## src/rtl/cdc_handshake_rx.sv

```systemverilog
// Destination-side endpoint of a 4-phase req/ack clock-domain crossing.
// The source request level is synchronized into clk_dest. The source bus is
// captured once per request and offered downstream as a valid/ready word.
// The acknowledge level goes back to the source once the consumer takes it.
module cdc_handshake_rx #(
  parameter int DATA_W      = 8,
  parameter int SYNC_STAGES = 2,
  parameter int CNT_W       = 16
) (
  input  logic              clk_dest,
  input  logic              rst_n,
  input  logic              src_req,
  input  logic [DATA_W-1:0] src_data,
  output logic              dst_ack,
  output logic              dst_valid,
  output logic [DATA_W-1:0] dst_data,
  input  logic              dst_ready,
  output logic              proto_err,
  output logic [CNT_W-1:0]  xfer_count
);

  typedef enum logic [1:0] {
    IDLE = 2'd0,
    HOLD = 2'd1,
    ACK  = 2'd2
  } state_t;

  logic [SYNC_STAGES-1:0] sync_q, sync_d;
  logic                   req_s;

  state_t                 state_q, state_d;
  logic                   dst_ack_q, dst_ack_d;
  logic                   dst_valid_q, dst_valid_d;
  logic [DATA_W-1:0]      dst_data_q, dst_data_d;
  logic                   proto_err_q, proto_err_d;
  logic [CNT_W-1:0]       xfer_count_q, xfer_count_d;

  // Plain shift chain for the request level; the FSM sees only the last stage
  always_comb begin
    sync_d = {sync_q[SYNC_STAGES-2:0], src_req};
  end

  assign req_s = sync_q[SYNC_STAGES-1];

  // Synchronizer flops, cleared asynchronously so a reset never leaves a stale request
  always_ff @(posedge clk_dest or negedge rst_n) begin
    if (!rst_n) begin
      sync_q <= '0;
    end else begin
      sync_q <= sync_d;
    end
  end

  // Handshake sequencing: capture on request, deliver the word, ack, and wait for the request to drop
  always_comb begin
    state_d      = state_q;
    dst_ack_d    = dst_ack_q;
    dst_valid_d  = dst_valid_q;
    dst_data_d   = dst_data_q;
    proto_err_d  = proto_err_q;
    xfer_count_d = xfer_count_q;

    unique case (state_q)
      IDLE: begin
        dst_valid_d = 1'b0;
        dst_ack_d   = 1'b0;
        if (req_s) begin
          dst_data_d  = src_data;
          dst_valid_d = 1'b1;
          state_d     = HOLD;
        end
      end

      HOLD: begin
        if (!req_s) begin
          proto_err_d = 1'b1;
        end
        if (dst_ready) begin
          dst_valid_d = 1'b0;
          dst_ack_d   = 1'b1;
          state_d     = ACK;
        end
      end

      ACK: begin
        if (!req_s) begin
          dst_ack_d    = 1'b0;
          xfer_count_d = xfer_count_q + CNT_W'(1);
          state_d      = IDLE;
        end
      end

      default: begin
        dst_valid_d = 1'b0;
        dst_ack_d   = 1'b0;
        state_d     = IDLE;
      end
    endcase
  end

  // State and registered outputs; dst_ack leaves the block straight from its flop
  always_ff @(posedge clk_dest or negedge rst_n) begin
    if (!rst_n) begin
      state_q      <= IDLE;
      dst_ack_q    <= 1'b0;
      dst_valid_q  <= 1'b0;
      dst_data_q   <= '0;
      proto_err_q  <= 1'b0;
      xfer_count_q <= '0;
    end else begin
      state_q      <= state_d;
      dst_ack_q    <= dst_ack_d;
      dst_valid_q  <= dst_valid_d;
      dst_data_q   <= dst_data_d;
      proto_err_q  <= proto_err_d;
      xfer_count_q <= xfer_count_d;
    end
  end

  assign dst_ack    = dst_ack_q;
  assign dst_valid  = dst_valid_q;
  assign dst_data   = dst_data_q;
  assign proto_err  = proto_err_q;
  assign xfer_count = xfer_count_q;

endmodule

```

## config.mk

```make
export PLATFORM = ihp-sg13g2
export DESIGN_NAME = cdc_handshake_rx
export DESIGN_NICKNAME = d
export VERILOG_FILES = /design/src/rtl/cdc_handshake_rx.sv
export SDC_FILE = /design/constraint.sdc
export NUM_CORES = 1
export LEC_CHECK = 0
export BUFFER_PORTS_ARGS = -buffer_cell sg13g2_buf_2
export CORE_ASPECT_RATIO = 1.5
export CORE_MARGIN = 22
export CORE_UTILIZATION = 35
export DETAILED_ROUTE_END_ITERATION = 8
export HOLD_SLACK_MARGIN = 0.15
export PLACE_DENSITY = 0.55
export SETUP_SLACK_MARGIN = 0.3
export SYNTH_ARGS = -nofsm -noshare
export SYNTH_HDL_FRONTEND = slang
export SYNTH_SLANG_ARGS = --single-unit
```

## constraint.sdc

```tcl
create_clock -name clk_dest -period 2.4 [get_ports clk_dest]
set_input_delay 0.48 -clock clk_dest [delete_from_list [all_inputs] [get_ports clk_dest]]
set_output_delay 0.48 -clock clk_dest [all_outputs]
set_load 0.05 [all_outputs]
```

# [After elaboration in Yosys (flattened, before gate mapping)]
# Cells that the tools add are included.
# W data, S select, Z words.
[classes] muxes=10 n_bitwise=2 addsub=1 n_eq_ne=5 n_reduce_logical=7
[op_table] op="$add A16 B1 Y16 const B" n=1
[op_table] op="$reduce_and A2 Y1" n=5
[op_table] op="$mux W2" n=3
[op_table] op="$ne A2 B2 Y1 const B" n=3
[op_table] op="$pmux W2 S3" n=1
[op_table] op="$mux W1" n=4
[op_table] op="$pmux W1 S3" n=1
[op_table] op="$reduce_and A3 Y1" n=1
[op_table] op="$eq A2 B1 Y1 const B" n=1
[op_table] op="$eq A2 B2 Y1 const B" n=1
[op_table] op="$logic_not A2 Y1" n=1
[op_table] op="$not A1 Y1" n=2
[op_table] op="$pmux W1 S2" n=1
[word_totals] wordCells=32 input_bits=12 out_inout_bits=27 regBits=31

# [Longest topological paths before layout]
# Gate-level depths: netlist of the first run.
[logic_depth] ltp_word=3 mapped_depth=5 mapped_depth_nobuf=4

# [Least setup slack after synthesis of the first run]
# No wires, ideal clock.
[synth_path] kind="register -> register" from="register xfer_count_q[5], in the netlist xfer_count[5]" to="register xfer_count_q[11], in the netlist xfer_count[11]" setup_time_ps=130 stages_incl_launch_ff=5 slack_ps=1226 path_buffers=0 arrival_ps=1044 required_time_ps=2270 period_less_slack_ps=1174 path_cell_list="dfrbpq_1 > nand4_1 > nor4_2 > nand4_1 > xnor2_1"
[synth_via] elab_chain_cells=1
[synth_rtl] element="start: declaration" line="36" text="logic [CNT_W-1:0] xfer_count_q, xfer_count_d;"
[synth_rtl] element="start signal: assignment" line="116" text="xfer_count_q <= xfer_count_d;"
[synth_rtl] element="$add A16 B1 Y16" line="88" text="xfer_count_d = xfer_count_q + CNT_W'(1);"
# Every way passes these cells.
# A chain may end at the register's enable or synchronous reset.

# [Worst setup path in the final report of the first run]
[layout_path] from="register xfer_count_q[8], in the netlist xfer_count[8]" to="output xfer_count[8]"
[layout_rtl] element="end: declaration" line="19" text="output logic [CNT_W-1:0] xfer_count"
# No word-level cell between the ends.

==> results of run 1 <==
-- cells in the mapped netlist (all sizes together) --
master and n:
dfrbpq 31, xnor2 12, mux2 8, nand2 6, nand3 6, nand4 6
nor2 5, xor2 4, inv 3, a21oi 2, and2 2, nor3 2
o21ai 2, a21o 1, a22oi 1, buf 1, nand3b 1, nor2b 1
nor4 1, or2 1
-- per-stage QoR --
| stage | power (mW) | cells | setup WS (ps) | utilization [%] |
|---|---|---|---|---|
| 3_3_place_gp | 1.364 | 137 | 1221 | 40.99 |
| 4_1_cts | 1.626 | 147 | 1260 | 43.09 |
| 6_report | 1.610 | 147 | 1280 | 43.09 |
| 5_1_grt | 1.674 | 147 | 1166 | 43.09 |
| 3_5_place_dp | 1.372 | 137 | 1198 | 40.99 |
| 2_1_floorplan | 1.233 | 96 | 1226 | - |
-- routing by layer --
layer	track usage (%)	routed length, µm	up-vias
Metal4	0	36	0
Metal2	11.16	2329	355
Metal3	5.479	1654	8
Metal1	-	-	460
Metal5	0	0	-
-- cell usage in the layout (no fill, tap or decap), drive strengths merged, types with 2 or more instances in the layout --
master and instances:
nand2 6, nor2 5, buf 51, xor2 4
a21oi 2, and2 2, dfrbpq 31, xnor2 12
nor3 2, inv 4, o21ai 2, mux2 8
nand3 6, nand4 6
-- kinds of logic (layout without fill, tap and decap cells) --
family	count (synthesis)	in the layout	synth area share (%)
AOI/OAI and AO/OA	6	6	2.613
xor gates and xnor gates	16	16	10.14
buffers and inverters	4	55	1.347
DFF	31	31	66.32
muxes	8	8	6.339
and+or+nand+nor	31	31	13.23
-- worst max path at each step --
stage	start	end	slack (ps)	cells after the start
floorplan	xfer_count[5]	xfer_count[11]	1230	4
global placement	rst_n	dst_data[2]	1220	3
detailed placement	rst_n	dst_data[5]	1200	3
CTS	xfer_count[8]	xfer_count[8]	1260	1
global route	state_q[1]	xfer_count[15]	1170	4
finish	xfer_count[8]	xfer_count[8]	1280	1
-- power groups by stage --
stage / Combinational (mW) / Clock (mW) / Sequential [mW]
finish: 0.420 / 0.252 / 0.938
global route: 0.443 / 0.280 / 0.951
detailed placement: 0.426 / 0 / 0.947
global placement: 0.422 / 0 / 0.941
CTS: 0.428 / 0.258 / 0.940
floorplan: 0.119 / 0 / 1.11
-- cell type report --
type                       count  share of cell area [%]
sequential                    31                   54.53
multi-input combinational     61                   26.58
timing repair buffer          42                   13.42
clock buffer                   9                   4.691
inverter                       3                  0.5863
clock inverter                 1                  0.1954
-- registers in the layout, summed over array words and instances, names as in the netlist --
| name | flops |
|---|---|
| xfer_count | 16 |
| dst_data | 8 |
| state_q | 2 |
| sync_q | 2 |
| dst_ack | 1 |
| dst_valid | 1 |
| proto_err | 1 |
==> results by group, run 1 <==
Pwr
  • Comb power frac: 26.1%
  • Power density cells: just under 600 nW/µm²
  • Clk network pwr share: 15.6%
  • Leakage power: 245.4 nW
  • Peak VDD IR: between 4 and 5 mV
  • Internal power: 1.153 mW
  • Net Switching: ~0.46 mW
  • Sequential share of power: 58.3%
  • Sw Ratio: around 28%

Drt
  • Drt drc: 0
  • Drt via density: about 5.6
  • Drt wl/cell: approximately 27 µm
  • DRT iter0 DRCs: 54
  • Detailed-router iteration count before antenna repair: 4
  • Total Wirelength: 4.020 mm
  • Post-route antenna net violation count: 0
  • Vias: around 800

STA
  • Final Hold Fails: 0
  • Fin Clk Skew: approximately 1.8 ps
  • Final cycle utilization of the critical path: 46.68%
  • TNS Setup: 0 ps
  • Worst-Margin Slew: 351.2 ps
  • Max-fanout violation count: 0
  • Max Slew Vio Count: 0
  • WHS: 194.9 ps
  • Max Fclk: just under 900 MHz
  • Worst slew margin: 85.99%
  • Final Critical Period: between 1000 and 1500 ps
  • Setup violators final: 0
  • RSZ-0062 raised after global routing: false

Critical path
  • CP Class: flip-flop to output port
  • Top Family by Delay on Critical Path: flip-flops
  • Setup crit start kind: flip-flop
  • Crit-path max FO: 6
  • CP required: between 1500 and 2000 ps
  • Worst R2R Start: state_q[0]
  • Arrival @ worst endpoint: around 640 ps
  • Reg2reg end: xfer_count[15]
  • CP bufs+invs: 1
  • Worst setup EP type: output port
  • Critical Path Slowest Stage Cell: dfrbpq_1
  • Cell count of the worst reg-to-reg path: 4
  • FF-to-FF setup slack: 1290 ps
  • CP peak stage delay: around 240 ps
  • Crit path cell chain: buf_2

Die
  • Die X: 110.0 µm
  • N_taps: 0
  • I/O pins: 39
  • Row cnt: 26
  • Core Area: 6463 µm²
  • Die height: between 100 and 150 µm
  • Die area: around 16000 µm²
  • Initial core utilization: roughly 35%

Global routing
  • First-pass GRT wire length: 6.206 mm
  • GRT Total Usage: 3.944%
  • Number of global-route vias before repair: between 900 and 1000
  • Largest net degree at the start of global routing: 9
  • GR Overflow Total: 0
  • Initial antenna violation count: 0

Synth
  • Synth area leader: dfrbpq_1
  • Synth top area share: around two thirds
  • Synth warn: 1
  • Synthesized cell area: approximately 2300 µm²
  • Register area share after synthesis: between 60% and 70%
  • Top cells by area, synth: dfrbpq_1, xnor2_1, mux2_1
  • Mapped Nets: between 100 and 150
  • Netlist cell types: 20
  • Flop and latch count out of synthesis: 31
  • Synth Instances: 96
  • Synth Area per Inst: around 24 µm²

Clock tree
  • CTS tree: built
  • Skew-Pair Late Insertion Delay: ~210 ps
  • Post-CTS Resized: 0
  • Reg clk slew, reported paths: roughly 40 ps
  • Root Buffer: buf_4
  • Max Root-Sink Buffers: 2
  • H-tree levels: 3
  • CTS Buf Count: 9
  • # clock sinks: 31
  • Hold_buf cts: 0
  • Post-CTS Setup Bufs: 0

Worst hold path
  • Worst min path class: flip-flop to flip-flop
  • Hold path start: sync_q[0]
  • Hold Path Sink: sync_q[1]
  • Hold depth: 0

Placement
  • Port-buffer cells: 38
  • GP Congestion: 0.5557
  • Post-DP Area: roughly 2600 µm²
  • Post-DP HPWL: 3.203 mm

Cells and area
  • Sequential cell area: about 1500 µm²
  • Fillers: 386
  • N_diodes: 0
  • Post-route cell area: roughly 2800 µm²
  • Nets: 160
  • Area delta synth->final: 21.63%
  • Share of layout cells above drive strength 1: 34.01%
  • Footprint of the multi-input gates: around 740 µm²

Job
  • Max-Cap Viols: 0

Outcome
  • Status: completed
Power figures use the tool's default switching activity.
==> inputs of run 2 (changes only) <==
Settings changed: ABC_AREA set to 1, PLACE_DENSITY 0.55 to 0.57.
Clock period 2.4 ns to 1 ns, I/O delays scaled along.
==> run 2 against run 1 <==
Critical path type is now flip-flop to flip-flop. Highest routed layer unchanged. Sequential share of layout area fell by 17 points. Clock skew rose by 2.3 ps. Via count rose by 32%. Clock-buffer cell count rose by 5. The run now ends with setup timing unresolved. Largest cell class unchanged. Die area rose by 1.0%.
==> results by group, run 2 <==
Drt
  • Drt via density: 4.734 (was 5.599)
  • Detailed-router iteration count before antenna repair: 4 (unchanged)
  • Metal4 Wirelength: 53 µm (was 36 µm)
  • Post-route antenna net violation count: 0 (unchanged)
  • Drt drc: 0 (unchanged)
  • DRT iter0 DRCs: 55 (was 54)
  • Vias: 1084 (was 823)
  • Max layer used: Metal4 (unchanged)
  • WL Metal3: 1.677 mm (was 1.654 mm)
  • Metal2 WL: 3.566 mm (was 2.329 mm)
  • Drt wl/cell: 23.13 µm (was 27.35 µm)
  • Total Wirelength: 5.297 mm (was 4.020 mm)

Critical path
  • Setup crit start kind: flip-flop (unchanged)
  • Top Family by Delay on Critical Path: simple AND/OR/NAND/NOR gates (was flip-flops)
  • CP required: 1100 ps (was 1920 ps)
  • Arrival @ worst endpoint: 1320 ps (was 640 ps)
  • CP Class: flip-flop to flip-flop (was flip-flop to output port)
  • CP dominant cell by count: nor3_2
  • Critical Path Slowest Stage Cell: dfrbpq_2 (was dfrbpq_1)
  • Worst setup EP type: flip-flop (was output port)
  • Crit-path max FO: 4 (was 6)
  • CP peak stage delay: 200 ps (was 240 ps)
  • Worst Setup SP: state_q[1] (was xfer_count[8])
  • Worst R2R Start: state_q[1] (was state_q[0])
  • Crit path cell chain: inv_4, nor3_2, nand4_1, nor3_2, nand3_1, nor3_2, nand3_1, xnor2_1 (was buf_2)
  • CP bufs+invs: 1 (unchanged)

Clock tree
  • Reg clk slew, reported paths: 40 ps (about the same)
  • Skew-Pair Late Insertion Delay: 220 ps (was 210 ps)
  • H-tree levels: 3 (unchanged)
  • Root Buffer: buf_4 (unchanged)
  • CTS tree: built (unchanged)
  • Max Root-Sink Buffers: 2 (unchanged)
  • CTS Buf Count: 9 (unchanged)
  • # clock sinks: 31 (unchanged)

Global routing
  • Largest net degree at the start of global routing: 9 (unchanged)
  • GR Overflow Total: 0 (unchanged)
  • First-pass GRT wire length: 7.884 mm (was 6.206 mm)
  • GRT Total Usage: 4.851% (was 3.944%)
  • Number of global-route vias before repair: 1164 (was 907)
  • Initial antenna violation count: 0 (unchanged)

Cells and area
  • Fin util: 63.52% (was 43.09%)
  • Max reg flops: 16 (unchanged)
  • Commonest non-fill, non-tap cell in the layout: buf_1 (was buf_2)
  • Share of layout cells above drive strength 1: 54.15% (was 34.01%)
  • Final std cells w/o fill: 229 (was 147)
  • N_diodes: 0 (unchanged)
  • Nets: 237 (was 160)
  • Area delta synth->final: 77.77% (was 21.63%)
  • Commonest cells after routing, fill and taps aside: buf_1, buf_8, dfrbpq_2 (was buf_2, dfrbpq_1, xnor2_1)

Synth
  • Count leader, synth: dfrbpq_1 (unchanged)
  • Synth Area per Inst: 20.58 µm² (was 23.85 µm²)
  • Netlist cell types: 16 (was 20)
  • Synth top area share: 65.29% (was 66.32%)
  • Synthesized cell area: 2326 µm² (was 2290 µm²)
  • Top FF cell, synth: dfrbpq_1 (unchanged)
  • Synth warn: 1 (unchanged)
  • Top cells by count, synth: dfrbpq_1, inv_1, nand2_1, mux2_1, xnor2_1 (was dfrbpq_1, xnor2_1, mux2_1)
  • Mapped Nets: 125 (was 108)
  • Flop and latch count out of synthesis: 31 (unchanged)
  • Register area share after synthesis: 65.29% (was 66.32%)
  • Synth Instances: 113 (was 96)
  • Synth area leader: dfrbpq_1 (unchanged)
  • Top cells by area, synth: dfrbpq_1, mux2_1, xnor2_1 (was dfrbpq_1, xnor2_1, mux2_1)

Worst hold path
  • Worst min path class: input port to flip-flop (was flip-flop to flip-flop)
  • Hold path start: src_data[5] (was sync_q[0])

STA
  • Max-fanout violation count: 0 (unchanged)
  • Final Hold Fails: 0 (unchanged)
  • Final cycle utilization of the critical path: 122.1%
  • Setup violators final: 8 (was 0)
  • Final Critical Period: approximately 1200 ps
  • Fin Clk Skew: 4.130 ps (was 1.837 ps)
  • Max Fclk: around 800 MHz
  • Final worst slack: -221.2 ps (was 1280 ps)
  • Worst slew margin: 90.20% (was 85.99%)
  • Max Slew Vio Count: 0 (unchanged)
  • RSZ-0062 raised after global routing: true (was false)
  • Worst-Margin Slew: 245.8 ps (was 351.2 ps)

Pwr
  • Power density cells: 1248 nW/µm² (was 577.9 nW/µm²)
  • Leakage power: 191.5 nW (was 245.4 nW)
  • Peak VDD IR: 9.187 mV (was 4.579 mV)

Outcome
  • Status: finished with violations (was completed)
  • Violated checks: setup timing

Placement
  • GP Congestion: 0.5006 (was 0.5557)
  • Post-DP HPWL: 3.524 mm (was 3.203 mm)
  • Port-buffer cells: 38 (unchanged)
  • Inst Count DP: 174 (was 137)

Die
  • Die area: 15900 µm² (was 15740 µm²)
  • Die X: 110.6 µm (was 110.0 µm)
  • I/O pins: 39 (unchanged)
  • Initial core utilization: 35.73% (was 35.43%)
  • N_taps: 0 (unchanged)
  • Die height: 143.8 µm (was 143.1 µm)
  • Row cnt: 26 (unchanged)
  • Core Area: 6510 µm² (was 6463 µm²)

Job
  • Max-Cap Viols: 0 (unchanged)
run 2: report_power, final:
part           internal, mW  total [mW]  switching, mW
Combinational          1.20        2.14          0.943
Clock                 0.388       0.697          0.309
Sequential             2.17        2.32          0.158
run 2: path summary, 6_finish.rpt:
check / to / slack, ps / depth (start not counted)
max in group asynchronous: xfer_count[6] / 460 / 2
setup / recovery: xfer_count[15] / -220 / 8
hold reg to reg: sync_q[1] / 200 / 0
hold / removal: dst_data[5] / 170 / 2
setup reg to reg: xfer_count[15] / -220 / 8
min in group asynchronous: xfer_count[12] / 220 / 1
run 2: kinds of logic after synthesis:
group | Yosys count | synth area share (%)
AO/OA/AOI/OAI | 9 | 3.510
XOR/XNOR | 10 | 6.240
buffers and inverters | 20 | 4.992
flip-flops | 31 | 65.29
multiplexers | 8 | 6.240
AND/OR/NAND/NOR | 35 | 13.73
run 2: per-stage QoR:
step,TNS (ps),setup slack [ps],power (mW),hold WS [ps],area [µm²]
after floorplan,-1908,-430.0,3.051,183.6,2362
after global placement,-714.1,-150.1,3.431,184.4,2876
after detailed placement,-975.3,-225.3,3.448,186.2,2876
after CTS,-1125,-199.2,4.891,165.4,3868
after global routing,-2087,-320.9,5.362,152.5,4135
final,-1277,-221.2,5.160,171.7,4135
run 2: timing repair:
item | 4_1_cts | 5_1_grt
resized for setup | 106 | 24
pin swaps | 10 | 10
endpoints found under the hold margin | 1 | 0
hold buffers | 1 | 0
setup buffers | 30 | 9
setup endpoints to repair | 52 | 55
run 2: cell type report:
class | instances | area, µm²
Clock buffer | 14 | 166.9
Clock inverter | 1 | 5.443
Fill cell | 333 | 2375
Inverter | 19 | 123.4
Multi-Input combinational cell | 62 | 762.0
Sequential cell | 31 | 1568
Timing Repair Buffer | 102 | 1510
run 2: routing by layer:
metal | vias to the layer above | global-route usage (%)
Metal5 | - | 0
Metal2 | 455 | 15.18
Metal1 | 618 | -
Metal4 | 0 | 0
Metal3 | 11 | 5.715
==> inputs of run 3 (changes only) <==
Settings changed: PLACE_DENSITY 0.57 to unset.
==> run 3 against run 2 <==
The run still ends with setup timing unresolved. Non-clock buffer count increased by 1. First-iteration DRC count up 58%. Register-to-register slack barely moved. Core utilization up 0.25 points. Clock power is 2% higher. Sequential share of layout area about the same.
==> results by group, run 3 (synthesis gave the netlist of run 2 again) <==
Outcome
  • Status: finished with violations (unchanged)
  • Violated checks: setup timing (unchanged)

Placement
  • Inst Count DP: 175 (was 174)
  • Post-DP Area: 2881 µm² (was 2876 µm²)
  • Port-buffer cells: 38 (unchanged)
  • Post-DP HPWL: 3.652 mm (was 3.524 mm)
  • Setup WS pre-CTS: -194.7 ps (was -225.3 ps)
  • GP Congestion: 0.5039 (was 0.5006)

Die
  • Die X: 110.6 µm (unchanged)
  • Row cnt: 26 (unchanged)
  • Initial core utilization: 35.73% (unchanged)
  • Core Area: 6510 µm² (unchanged)
  • Die area: 15900 µm² (unchanged)
  • N_taps: 0 (unchanged)
  • Die height: 143.8 µm (unchanged)
  • I/O pins: 39 (unchanged)

Clock tree
  • Root Buffer: buf_4 (unchanged)
  • Reg clk slew, reported paths: 40 ps (about the same)
  • Skew-Pair Late Insertion Delay: 220 ps (about the same)
  • CTS Buf Count: 9 (unchanged)
  • # clock sinks: 31 (unchanged)
  • CTS tree: built (unchanged)
  • Max Root-Sink Buffers: 2 (unchanged)
  • H-tree levels: 3 (unchanged)

Drt
  • Drt via density: 5.039 (was 4.734)
  • Drt drc: 0 (unchanged)
  • Drt wl/cell: 24.35 µm (was 23.13 µm)
  • Total Wirelength: 5.625 mm (was 5.297 mm)
  • Post-route antenna net violation count: 0 (unchanged)
  • Vias: 1164 (was 1084)
  • Detailed-router iteration count before antenna repair: 4 (unchanged)
  • DRT iter0 DRCs: 87 (was 55)

Pwr
  • Comb power frac: 41.1% (was 41.5%)
  • Clk network pwr share: 13.8% (was 13.5%)
  • Pwr Total: 5.154 mW (was 5.160 mW)
  • Leakage power: 196.4 nW (was 191.5 nW)
  • Internal power: 3.708 mW (was 3.750 mW)
  • Peak VDD IR: 7.154 mV (was 9.187 mV)
  • Net Switching: 1.445 mW (was 1.410 mW)
  • Power density cells: 1241 nW/µm² (was 1248 nW/µm²)
  • Sw Ratio: 28.04% (was 27.32%)
  • Sequential share of power: 45.1% (was 45.0%)

Critical path
  • Arrival @ worst endpoint: 1320 ps (about the same)
  • CP required: 1100 ps (about the same)
  • Crit-path max FO: 2 (was 4)
  • Setup crit start kind: flip-flop (unchanged)
  • Worst setup EP type: flip-flop (unchanged)
  • CP Class: flip-flop to flip-flop (unchanged)

STA
  • Max Fclk: 817.9 MHz (was 818.9 MHz)
  • Worst slew margin: 90.80% (was 90.20%)
  • TNS Setup: -1257 ps (was -1277 ps)
  • Max-fanout violation count: 0 (unchanged)
  • Final cycle utilization of the critical path: 122.3% (was 122.1%)
  • WHS: 172.0 ps (was 171.7 ps)
  • Setup violators final: 7 (was 8)
  • Final worst slack: -222.6 ps (was -221.2 ps)
  • Final Hold Fails: 0 (unchanged)
  • Max Slew Vio Count: 0 (unchanged)
  • RSZ-0062 raised after global routing: true (unchanged)
  • Worst-Margin Slew: 230.8 ps (was 245.8 ps)
  • Fin Clk Skew: 3.693 ps (was 4.130 ps)
  • Final Critical Period: 1223 ps (was 1221 ps)

Cells and area
  • Final std cells w/o fill: 231 (was 229)
  • Commonest cells after routing, fill and taps aside: buf_1, buf_8, dfrbpq_2 (unchanged)
  • N_diodes: 0 (unchanged)
  • Commonest non-fill, non-tap cell in the layout: buf_1 (unchanged)
  • Max reg flops: 16 (unchanged)
  • Fin util: 63.77% (was 63.52%)
  • Post-route cell area: 4151 µm² (was 4135 µm²)
  • Share of layout cells above drive strength 1: 54.98% (was 54.15%)
  • Nets: 238 (was 237)
  • Area delta synth->final: 78.47% (was 77.77%)

Global routing
  • Largest net degree at the start of global routing: 9 (unchanged)
  • Initial antenna violation count: 0 (unchanged)
  • First-pass GRT wire length: 8.265 mm (was 7.884 mm)
  • GRT Total Usage: 5.090% (was 4.851%)
  • GR Overflow Total: 0 (unchanged)
  • Number of global-route vias before repair: 1229 (was 1164)

Job
  • Max-Cap Viols: 0 (unchanged)

Worst hold path
  • Worst min path class: input port to flip-flop (unchanged)
## run 3: cell types whose count changed in the layout (fill, tap and decap cells not counted), moves of 2 or more
| cell | previous run | this run |
|---|---|---|
| nor2b_1 | 3 | 1 |
| inv_1 | 15 | 13 |
| dfrbpq_1 | 4 | 1 |
| buf_2 | 23 | 21 |
| buf_8 | 37 | 33 |
| nor2b_2 | 0 | 2 |
| buf_1 | 43 | 49 |
| dfrbpq_2 | 27 | 30 |
| inv_2 | 2 | 4 |
## run 3: worst max-delay path: stages (launching register included)
cell	delay, ps
dfrbpq_2	190
nand2_2	60
nor3_2	90
nand4_1	140
nor3_2	110
nand3_1	120
buf_1	100
buf_2	80
o21ai_1	90
nor2b_2	120
## run 3: repair_timing
action / CTS / global route
gates resized for setup: 105 / 27
pin swaps: 5 / 13
setup buffers: 25 / 13
endpoints found under the hold margin: 1 / 1
setup endpoints to repair: 53 / 56
hold buffers: 1 / 1
## run 3: routing by layer
metal	share of wire, %	vias up	track usage (%)	routed length, µm
Metal5	0	-	0	0
Metal4	1.5	0	0	86
Metal3	31	19	5.828	1758
Metal2	67	525	16.16	3780
Metal1	-	620	-	-
## run 3: worst paths after layout
kind	from	slack, ps	depth (start not counted)	to
max	xfer_count[0]	-220	9	xfer_count[11]
min	src_data[4]	170	2	dst_data[4]
max reg2reg	xfer_count[0]	-220	9	xfer_count[11]
min reg2reg	sync_q[0]	200	0	sync_q[1]
max in group asynchronous	rst_n	540	2	xfer_count[4]
min in group asynchronous	rst_n	420	2	sync_q[1]
## run 3: power groups by stage
stage / sequential (mW) / combinational (mW) / clock, mW
finish: 2.33 / 2.12 / 0.711
global route: 2.34 / 2.23 / 0.789
CTS: 2.31 / 1.91 / 0.722
detailed placement: 2.25 / 1.22 / 0
global placement: 2.24 / 1.20 / 0
floorplan: 2.72 / 0.332 / 0
## run 3: cell type report
| type | count | area, µm² |
|---|---|---|
| clock buffers | 15 | 174.2 |
| clock inverters | 1 | 5.443 |
| fillers | 302 | 2359 |
| inverters | 19 | 134.3 |
| multi-input cells | 62 | 769.3 |
| flip-flops and latches | 31 | 1573 |
| repair buffers | 103 | 1495 |
